===== src/rtl/contador_mod.sv =====
// Modulo up/down counter with prescaler, load, and saturate-or-wrap boundary handling.
// One-cycle latency: S and tc are registered; at_max and at_zero decode S combinationally.
module contador_mod #(
   parameter int WIDTH    = 3,
   parameter int MODULO   = 5,
   parameter int PRESCALE = 1
) (
   input  logic             clock,
   input  logic             reset,
   input  logic             enable,
   input  logic             up,
   input  logic             saturate,
   input  logic             load,
   input  logic [WIDTH-1:0] load_value,
   output logic [WIDTH-1:0] S,
   output logic             tc,
   output logic             at_max,
   output logic             at_zero
);

   localparam int               PCW   = (PRESCALE > 1) ? $clog2(PRESCALE) : 1;
   localparam logic [WIDTH-1:0] MAXV  = WIDTH'(MODULO - 1);
   localparam logic [PCW-1:0]   PCMAX = PCW'(PRESCALE - 1);

   logic [WIDTH-1:0] r_s;
   logic [WIDTH-1:0] w_s_nxt;
   logic [PCW-1:0]   r_pc;
   logic [PCW-1:0]   w_pc_nxt;
   logic             r_tc;
   logic             w_tc_nxt;
   logic             w_step;

   assign w_step = enable && (r_pc == PCMAX);

   always_comb begin
      w_s_nxt  = r_s;
      w_pc_nxt = r_pc;
      w_tc_nxt = 1'b0;
      if (load) begin
         // Out-of-range loads clamp to the top of the count range.
         w_s_nxt  = (load_value > MAXV) ? MAXV : load_value;
         w_pc_nxt = '0;
      end else if (enable) begin
         if (w_step) begin
            w_pc_nxt = '0;
            if (up) begin
               if (r_s == MAXV) begin
                  if (!saturate) begin
                     w_s_nxt  = '0;
                     w_tc_nxt = 1'b1;
                  end
               end else begin
                  w_s_nxt = r_s + WIDTH'(1);
               end
            end else begin
               if (r_s == '0) begin
                  if (!saturate) begin
                     w_s_nxt  = MAXV;
                     w_tc_nxt = 1'b1;
                  end
               end else begin
                  w_s_nxt = r_s - WIDTH'(1);
               end
            end
         end else begin
            w_pc_nxt = r_pc + PCW'(1);
         end
      end
   end

   always_ff @(posedge clock) begin
      if (reset) begin
         r_s  <= '0;
         r_pc <= '0;
         r_tc <= 1'b0;
      end else begin
         r_s  <= w_s_nxt;
         r_pc <= w_pc_nxt;
         r_tc <= w_tc_nxt;
      end
   end

   assign S       = r_s;
   assign tc      = r_tc;
   assign at_max  = (r_s == MAXV);
   assign at_zero = (r_s == '0);

endmodule


===== config.mk =====
export PLATFORM = asap7
export DESIGN_NAME = contador_mod
export DESIGN_NICKNAME = d
export VERILOG_FILES = /design/src/rtl/contador_mod.sv
export SDC_FILE = /design/constraint.sdc
export NUM_CORES = 1
export LEC_CHECK = 0
export BUFFER_PORTS_ARGS = -buffer_cell BUFx4_ASAP7_75t_R
export CORE_AREA = 1 1 5.1 5.3
export CORNER = BC
export CTS_BUF_LIST = BUFx16f_ASAP7_75t_R
export DETAILED_ROUTE_END_ITERATION = 8
export DIE_AREA = 0 0 6.1 6.3
export SETUP_SLACK_MARGIN = 40.0
export SLEW_MARGIN = 20
export SYNTH_ARGS = -nofsm -noshare
export SYNTH_HDL_FRONTEND = slang
export SYNTH_SLANG_ARGS = --single-unit

===== constraint.sdc =====
# times in ps, capacitances in fF
create_clock -name clock -period 295 [get_ports clock]
set_input_delay 14.75 -clock clock [delete_from_list [all_inputs] [get_ports clock]]
set_output_delay 14.75 -clock clock [all_outputs]
set_load 1 [all_outputs]

==> qor.tcl, run 1 <==
set qor(result_of_the_run) {finished clean}
set qor(synthTopCellsByCount) {INVx1_ASAP7_75t_R, DFFHQNx1_ASAP7_75t_R, OR3x1_ASAP7_75t_R}
set qor(hold-worst-slack_ps) 4.89
set qor(grt_pass1_vias) 477
set qor(finalCriticalPeriod_ps) 172
set qor(power_per_cell_area_nw_per_um2) 21300
set qor(max-vdd-ir-drop_mv) 6.57
set qor(finalCritPeriodShare) 0.583
set qor(busiest_layer) {M2}
set qor(post_cts_resized) 0
set qor(cts_post_setup_buffers_inserted) 0
set qor(grt_first_pass_wirelength_um) 178
set qor(timing.critical_path.arrival_ps) 188
set qor(drc) 0
set qor(grt-ovfl-total) 0
set qor(ioPinCount) 15
set qor(clock_sink_count) 5
set qor(grt.m4_usage) 0.0149
set qor(layout-drive-gt1-share) 0.400
set qor(insertedDiodeCount) 0
set qor(num_vias) 451
set qor(insertion_delay_ps) 26
set qor(setup_ws_ps) 123
set qor(design.final.nets) 70
set qor(drt_first_pass_iters) 2
set qor(die_area_um2) 38.4
set qor(die_y_um) 6.30
set qor(postSynth.asyncResetShare) 0
set qor(unrepaired_setup_endpoints_after_global_routing) {no}
set qor(worstHoldPathType) {in2reg}
set qor(clockBufferDepth) 2
set qor(finalClockSkew_ps) 0.706
set qor(antenna_left) 0
set qor(p_leak_uw) 0.00510
set qor(die_w_um) 6.10
set qor(dp_hpwl_um) 83.2
set qor(worst-setup-path-type) {reg2reg}
set qor(tritoncts.num_buffers) 3
set qor(clk_pin_slew_worst_paths_ps) 5
set qor(report.final.hold_viol_count) 0
set qor(aggregate_global_route_resource_usage) 0.0389
set qor(setup_viol) 0
set qor(synth.most_common_cell) {INVx1_ASAP7_75t_R}
set qor(routedWlPerCell_um) 1.14
set qor(synth_area_leader_cell) {DFFHQNx1_ASAP7_75t_R}
set qor(syn2layout_area_growth_pct) 59.7
set qor(worst_setup_slack_after_placement_ps) 122
set qor(drt_first_iter_violations) 2
set qor(post_drt_via_cell_ratio) 5.01
set qor(global_route.usage.m2) 0.0709
set qor(ys.flop_type) {DFFHQNx1_ASAP7_75t_R}
set qor(critical_path_peak_fanout) 6
set qor(finalSetupTns_ps) 0
set qor(quantity_of_hold_fixing_buffers_added_after_cts) 0
set qor(postSynthAreaPerCell_um2) 0.119
set qor(timing.max_slew.rel_slack) 0.774
set qor(ys_warn_count) 1
set qor(critical_path.endpoint_type) {register}
set qor(ys_top_cells_by_area) {DFFHQNx1_ASAP7_75t_R, OR3x1_ASAP7_75t_R, INVx1_ASAP7_75t_R, NAND2x1_ASAP7_75t_R, AOI21x1_ASAP7_75t_R}
set qor(ys_seq_elements) 5
set qor(timing.final.max_slew_violations) 0
set qor(initial_standard_cell_utilization_of_the_core) 0.320
set qor(max_cap_violations) 0
set qor(syn_nets) 53
set qor(critical_path.startpoint_type) {register}
set qor(clockRootBuffer) {BUFx16f_ASAP7_75t_R}
set qor(placement_rows) 15
set qor(wirelength_um) 103
set qor(synth_sequential_area_ratio) 0.278
set qor(gr-usage-m3) 0.0635
set qor(final-instance-count-excl-fill) 90
set qor(placement.io_buffers) 14
set qor(routabilityCongestion) 0.468
set qor(synth_area_um2) 5.25
set qor(synth_top_area_share) 0.278
set qor(cts_tree) {done}
set qor(worstMarginPinSlew_ps) 72.4
set qor(htree_num_levels) 1
set qor(placeableCoreArea_um2) 16.4
set qor(totalPowerFinal_uw) 179
set qor(timing.critical_path.required_ps) 311
set qor(grt_max_degree) 11
set qor(synth.distinct_cells) 23
set qor(max_freq_ghz) 5.81
set qor(synthesis.instances) 44
set qor(numPlacedInstances) 86
## through the flow
stage,util,instance area [um2]
finish,0.511,8.38
global route,0.511,8.38
CTS,0.511,8.38
detailed placement,0.450,7.38
global placement,0.450,7.38
floorplan,-,5.25
## power breakdown
part           switching, uW  internal (uW)
registers               5.26           28.7
logic                   12.5           19.6
clock network           19.5           93.0
total                   37.3            141
## registers in the layout, summed over array words and instances, names as in the netlist
| signal | flops |
|---|---|
| tc | 1 |
| r_pc | 1 |
| S | 3 |
## cells in the final DEF, fill, tap and decap left out, drive strengths merged, types with 2 or more instances in the layout
cell | netlist | final
OR3 | 4 | 4
XOR2 | 2 | 2
OA21 | 2 | 2
OAI21 | 2 | 2
INV | 8 | 9
BUF | 2 | 17
DFFHQN | 5 | 5
AND3 | 2 | 2
NOR2 | 2 | 2
NAND2 | 3 | 3
AO21 | 2 | 2
AOI21 | 2 | 2
## layer usage
| metal | wire length [um] | part of all wire |
|---|---|---|
| M4 | 8 | 0.078 |
| M7 | 0 | 0 |
| M3 | 43 | 0.42 |
| M2 | 39 | 0.38 |
| M6 | 0 | 0 |
| M5 | 12 | 0.12 |
## worst max-delay path, cell delays in order, from the launching register on
cell and delay [ps]:
DFFHQNx1_ASAP7_75t_R 51, XOR2x1_ASAP7_75t_R 27, AND5x1_ASAP7_75t_R 23, AO21x2_ASAP7_75t_R 25
OR3x1_ASAP7_75t_R 24, OAI21x1_ASAP7_75t_R 9
## path summary, 6_finish.rpt
check                           startpoint   end  slack, ps  depth (start not counted)
worst max-delay path                  S[2]  S[2]        123                          5
worst min-delay path                 reset  S[1]          5                          2
worst max register to register        S[2]  S[2]        123                          5
worst min register to register        r_pc  r_pc         43                          2
## cells by family (layout without fill, tap and decap cells)
group	Yosys count	after routing	synth area share
flip-flops	5	5	0.278
AND/OR/NAND/NOR	15	15	0.278
XOR/XNOR	2	2	0.0639
AO/OA/AOI/OAI	12	12	0.275
buffers and inverters	10	26	0.106
## cell type report
type / instances / area, um2
Multi-Input combinational cell: 29 / 3.24
Tap cell: 30 / 0.875
Clock inverter: 1 / 0.0437
Inverter: 8 / 0.379
Clock buffer: 3 / 0.962
Timing Repair Buffer: 14 / 1.43
Fill cell: 87 / 8.02
Sequential cell: 5 / 1.46
Note: power is estimated with default switching activity, not from simulation.
==> inputs of run 2 (changes only) <==
==> constraint.sdc (replaced) <==
# times in ps, capacitances in fF
create_clock -name clock -period 160 [get_ports clock]
set_input_delay 8 -clock clock [delete_from_list [all_inputs] [get_ports clock]]
set_output_delay 8 -clock clock [all_outputs]
set_load 1 [all_outputs]
==> qor.tcl, run 2 (synthesized netlist as in run 1, its figures left out) <==
set qor(result_of_the_run) {finished clean}
set qor(critical_path.endpoint_type) {register}
set qor(ioPinCount) 15
set qor(p_comb_frac) 0.258
set qor(sequential_power_share) 0.164
set qor(wirelength_um) 122
set qor(r2r_setup_slack_ps) 8
set qor(grt_max_degree) 7
set qor(report.final.hold_viol_count) 0
set qor(finalClockSkew_ps) 0.636
set qor(switching_fraction) 0.211
set qor(max_freq_ghz) 6.60
set qor(insertedDiodeCount) 0
set qor(design.final.nets) 82
set qor(timing.max_slew.rel_slack) 0.911
set qor(setup_viol) 0
set qor(antenna_left) 0
set qor(drt_first_pass_iters) 2
set qor(initial_standard_cell_utilization_of_the_core) 0.320
set qor(setup_ws_ps) 8.45
set qor(die_y_um) 6.30
set qor(die_area_um2) 38.4
set qor(p_leak_uw) 0.00681
set qor(power_per_cell_area_nw_per_um2) 36400
set qor(p_sw_uw) 75.8
set qor(htree_num_levels) 1
set qor(clockBufferDepth) 2
set qor(aggregate_global_route_resource_usage) 0.0442
set qor(insertion_delay_ps) 26
set qor(tritoncts.num_buffers) 3
set qor(cp_cell_instances) {XOR2x1 > AND5x1 > AO21x2 > OR3x1 > OAI21x1}
set qor(clock_sink_count) 5
set qor(sequential_cell_area_um2) 1.50
set qor(drt_first_iter_violations) 10
set qor(final_common_cell) {BUFx4_ASAP7_75t_R}
set qor(area_of_the_multi_input_gates_um2) 3.24
set qor(max-vdd-ir-drop_mv) 10.4
set qor(max_cap_violations) 0
set qor(largest_register_ff_count) 3
set qor(cts_tree) {done}
set qor(grt_first_pass_wirelength_um) 208
set qor(unrepaired_setup_endpoints_after_global_routing) {yes}
set qor(clk_pin_slew_worst_paths_ps) 5
set qor(worstMarginPinSlew_ps) 28.4
set qor(final_cell_mix) {BUFx4_ASAP7_75t_R, BUFx3_ASAP7_75t_R, INVx1_ASAP7_75t_R, BUFx6f_ASAP7_75t_R}
set qor(worstHoldPathType) {in2reg}
set qor(placedInstanceArea_um2) 8.00
set qor(clockRootBuffer) {BUFx16f_ASAP7_75t_R}
set qor(drc) 0
set qor(slowest_delay_ps) 43
set qor(grt_pass1_vias) 536
set qor(routabilityCongestion) 0.464
set qor(finalCriticalPeriod_ps) 152
set qor(post_drt_via_cell_ratio) 4.92
set qor(timing.critical_path.arrival_ps) 167
set qor(die_w_um) 6.10
set qor(grt-ovfl-total) 0
set qor(critical_path_peak_fanout) 6
set qor(timing.final.max_slew_violations) 0
set qor(slowest_stage) {DFFHQNx2_ASAP7_75t_R}
set qor(placeableCoreArea_um2) 16.4
set qor(fillCellCount) 99
set qor(placement_rows) 15
set qor(critical_path.startpoint_type) {register}
set qor(finalCritPeriodShare) 0.947
set qor(layout-drive-gt1-share) 0.556
set qor(stdcell_area_um2) 9.86
set qor(placement.io_buffers) 14
set qor(dp_hpwl_um) 94.8
set qor(worst-setup-path-type) {reg2reg}
set qor(syn2layout_area_growth_pct) 87.8
set qor(worst_setup_slack_after_placement_ps) 4.77
set qor(timing.critical_path.required_ps) 176
set qor(intPower_uw) 283
set qor(power.share.clock) 0.578
set qor(routedWlPerCell_um) 1.20
set qor(num_vias) 502
[run 2: changes by cell type in the layout (fill, tap and decap cells not counted)]
cell | previous run | this run
BUFx3_ASAP7_75t_R | 0 | 8
BUFx4f_ASAP7_75t_R | 0 | 4
BUFx4_ASAP7_75t_R | 14 | 9
INVx4_ASAP7_75t_R | 0 | 1
DFFHQNx2_ASAP7_75t_R | 0 | 3
BUFx6f_ASAP7_75t_R | 0 | 5
DFFHQNx1_ASAP7_75t_R | 5 | 2
INVx1_ASAP7_75t_R | 7 | 6
[run 2: power groups by stage]
stage          registers (uW)  clock network [uW]  logic, uW
5_1_grt                  59.3                 211       96.0
2_1_floorplan            56.5                   0       45.2
4_1_cts                  58.9                 208       85.2
6_report                 58.9                 207       92.4
3_3_place_gp             59.6                   0       75.2
3_5_place_dp             59.7                   0       75.1
[run 2: area by class of cell]
type / instances / share of cell area
Clock buffer: 3 / 0.0976
Clock inverter: 1 / 0.00444
Inverter: 8 / 0.0429
Multi-Input combinational cell: 29 / 0.328
Sequential cell: 5 / 0.152
Tap cell: 30 / 0.0888
Timing Repair Buffer: 26 / 0.286
[run 2: worst max-delay path, delay by kind of cell (launching register included)]
family,cells,cell delay (ps)
DFF,1,43
and+or+nand+nor,2,41
AOI/OAI and AO/OA,2,34
xor gates and xnor gates,1,22
[run 2: what timing repair did]
item | CTS | global route
gates cloned | 0 | 0
hold buffers | 0 | 0
setup endpoints to repair | 9 | 9
pin swaps | 2 | 2
resized for setup | 8 | 8
setup buffers | 3 | 2
endpoints found under the hold margin | 0 | 0
[run 2: final timing paths]
check	startpoint	end	cells past startpoint
max	S[2]	S[2]	5
min	reset	S[1]	2
max reg2reg	S[2]	S[2]	5
min reg2reg	r_pc	r_pc	2
[run 2: through the flow]
stage          hold slack [ps]  cells  total power, uW   util  setup TNS, ps
6_report                  1.13    102              358  0.601              0
5_1_grt                   1.17    102              366  0.601              0
3_3_place_gp              27.3     93              135  0.488              0
2_1_floorplan             4.68     44              102      -          -3.90
3_5_place_dp              26.2     93              135  0.488              0
4_1_cts                  0.821    100              352  0.580              0
[run 2: per-layer routing]
metal	GRT usage	up-vias	wire [um]	part of all wire
M1	-	210	-	-
M2	0.0765	254	42	0.34
M3	0.0814	26	58	0.48
M4	0.0195	12	9	0.074
M5	0.0413	0	11	0.090
M6	0	0	0	0
M7	0	-	0	0
==> inputs of run 3 (changes only) <==
--- a/config.mk
+++ b/config.mk
@@ -11,6 +11,7 @@
 export CTS_BUF_LIST = BUFx16f_ASAP7_75t_R
 export DETAILED_ROUTE_END_ITERATION = 8
 export DIE_AREA = 0 0 6.1 6.3
+export HOLD_SLACK_MARGIN = 5.0
 export SETUP_SLACK_MARGIN = 40.0
 export SLEW_MARGIN = 20
 export SYNTH_ARGS = -nofsm -noshare
==> qor.tcl, run 3 (synthesized netlist as in run 1, its figures left out) <==
set qor(critical_path_peak_fanout) 6
set qor(timing.max_slew.rel_slack) 0.911
set qor(aggregate_global_route_resource_usage) 0.0450
set qor(clockRootBuffer) {BUFx16f_ASAP7_75t_R}
set qor(cts_tree) {done}
set qor(holdCritStartpoint) {saturate}
set qor(intPower_uw) 283
set qor(p_sw_uw) 76.2
set qor(p_leak_uw) 0.00701
set qor(routabilityCongestion) 0.464
set qor(unrepaired_setup_endpoints_after_global_routing) {yes}
set qor(initial_standard_cell_utilization_of_the_core) 0.320
set qor(final_cell_mix) {BUFx4_ASAP7_75t_R, BUFx3_ASAP7_75t_R, INVx1_ASAP7_75t_R, BUFx6f_ASAP7_75t_R}
set qor(r2r_setup_slack_ps) 8
set qor(syn2layout_area_growth_pct) 91.9
set qor(power_per_cell_area_nw_per_um2) 35700
set qor(switching_fraction) 0.212
set qor(sequential_power_share) 0.164
set qor(placeableCoreArea_um2) 16.4
set qor(clock_sink_count) 5
set qor(worstMarginPinSlew_ps) 28.6
set qor(final-instance-count-excl-fill) 105
set qor(ioPinCount) 15
set qor(finalCritPeriodShare) 0.952
set qor(result_of_the_run) {finished clean}
set qor(final_common_cell) {BUFx4_ASAP7_75t_R}
set qor(critical_path.startpoint_type) {register}
set qor(die_area_um2) 38.4
set qor(worst-setup-path-type) {reg2reg}
set qor(totalPowerFinal_uw) 360
set qor(stdcell_area_um2) 10.1
set qor(design.final.nets) 85
set qor(setup_ws_ps) 7.64
set qor(grt-ovfl-total) 0
set qor(insertedDiodeCount) 0
set qor(hold-worst-slack_ps) 5.65
set qor(htree_num_levels) 1
set qor(wirelength_um) 124
set qor(report.final.hold_viol_count) 0
set qor(insertion_delay_ps) 26
set qor(placement_rows) 15
set qor(layout-drive-gt1-share) 0.573
set qor(power.share.clock) 0.576
set qor(clk_pin_slew_worst_paths_ps) 5
set qor(num_vias) 521
set qor(finalCriticalPeriod_ps) 152
set qor(timing.final.max_slew_violations) 0
set qor(worstHoldPathType) {in2reg}
set qor(sequential_cell_area_um2) 1.50
set qor(finalClockSkew_ps) 0.689
set qor(max_cap_violations) 0
set qor(largest_register_ff_count) 3
set qor(max-vdd-ir-drop_mv) 10.4
set qor(area_of_the_multi_input_gates_um2) 3.24
set qor(grt_pass1_vias) 535
set qor(critical_path.endpoint_type) {register}
set qor(timing.critical_path.arrival_ps) 168
set qor(post_drt_via_cell_ratio) 4.96
set qor(max_freq_ghz) 6.56
set qor(antenna_left) 0
set qor(p_comb_frac) 0.260
set qor(fillCellCount) 95
set qor(timing.critical_path.required_ps) 176
set qor(routedWlPerCell_um) 1.18
set qor(tritoncts.num_buffers) 3
set qor(critical_path_start) {S[2]}
set qor(numPlacedInstances) 93
set qor(clockBufferDepth) 2
set qor(worst_setup_slack_after_placement_ps) 4.77
set qor(die_w_um) 6.10
set qor(worstReg2RegStart) {S[2]}
set qor(grt_max_degree) 7
set qor(placement.io_buffers) 14
set qor(die_y_um) 6.30
set qor(drt_first_iter_violations) 6
set qor(dp_hpwl_um) 94.8
set qor(placedInstanceArea_um2) 8.00
set qor(setup_viol) 0
set qor(drc) 0
set qor(drt_first_pass_iters) 2
set qor(grt_first_pass_wirelength_um) 212
[run 3: cell types whose count changed in the layout (fill, tap and decap cells not counted), sizes merged]
cell / previous run / this run
BUF: 29 / 32
[run 3: critical path: stages, from the launching register on]
cell,delay (ps)
DFFHQNx2_ASAP7_75t_R,43
XOR2x1_ASAP7_75t_R,22
AND5x1_ASAP7_75t_R,17
AO21x2_ASAP7_75t_R,25
OR3x1_ASAP7_75t_R,24
OAI21x1_ASAP7_75t_R,9
[run 3: what timing repair did]
| item | in CTS | in global routing |
|---|---|---|
| resized for setup | 8 | 8 |
| pin swaps | 2 | 2 |
| hold buffers | 3 | 0 |
| setup buffers | 3 | 2 |
| hold endpoints to repair | 2 | 0 |
| setup endpoints to repair | 9 | 9 |
[run 3: through the flow]
stage	setup TNS (ps)	util
floorplan	-3.90	-
global placement	0	0.488
detailed placement	0	0.488
CTS	0	0.594
global route	0	0.614
finish	0	0.614
[run 3: area by class of cell]
class,count,share of cell area
Multi-Input combinational cell,29,0.321
Timing Repair Buffer,29,0.301
Sequential cell,5,0.149
Clock buffer,3,0.0955
Tap cell,30,0.0868
Inverter,8,0.0420
Clock inverter,1,0.00434
[run 3: per-layer routing]
metal	vias up	routed length (um)	share of wire	global-route usage
M1	216	-	-	-
M2	265	43	0.35	0.0806
M3	28	60	0.48	0.0838
M4	12	10	0.081	0.0183
M5	0	10	0.081	0.0392
M6	0	0	0	0
M7	-	0	0	0
[run 3: power by group through the flow]
stage / combinational, uW / sequential, uW / clock, uW
detailed placement: 75.1 / 59.7 / 0
global placement: 75.2 / 59.6 / 0
global route: 97.2 / 59.3 / 211
finish: 93.4 / 58.9 / 207
CTS: 86.3 / 58.9 / 208
floorplan: 45.2 / 56.5 / 0
[run 3: path summary, 6_finish.rpt]
path | endpoint | cells after the start
min | tc | 3
min reg2reg | r_pc | 3
max reg2reg | S[2] | 5
max | S[2] | 5
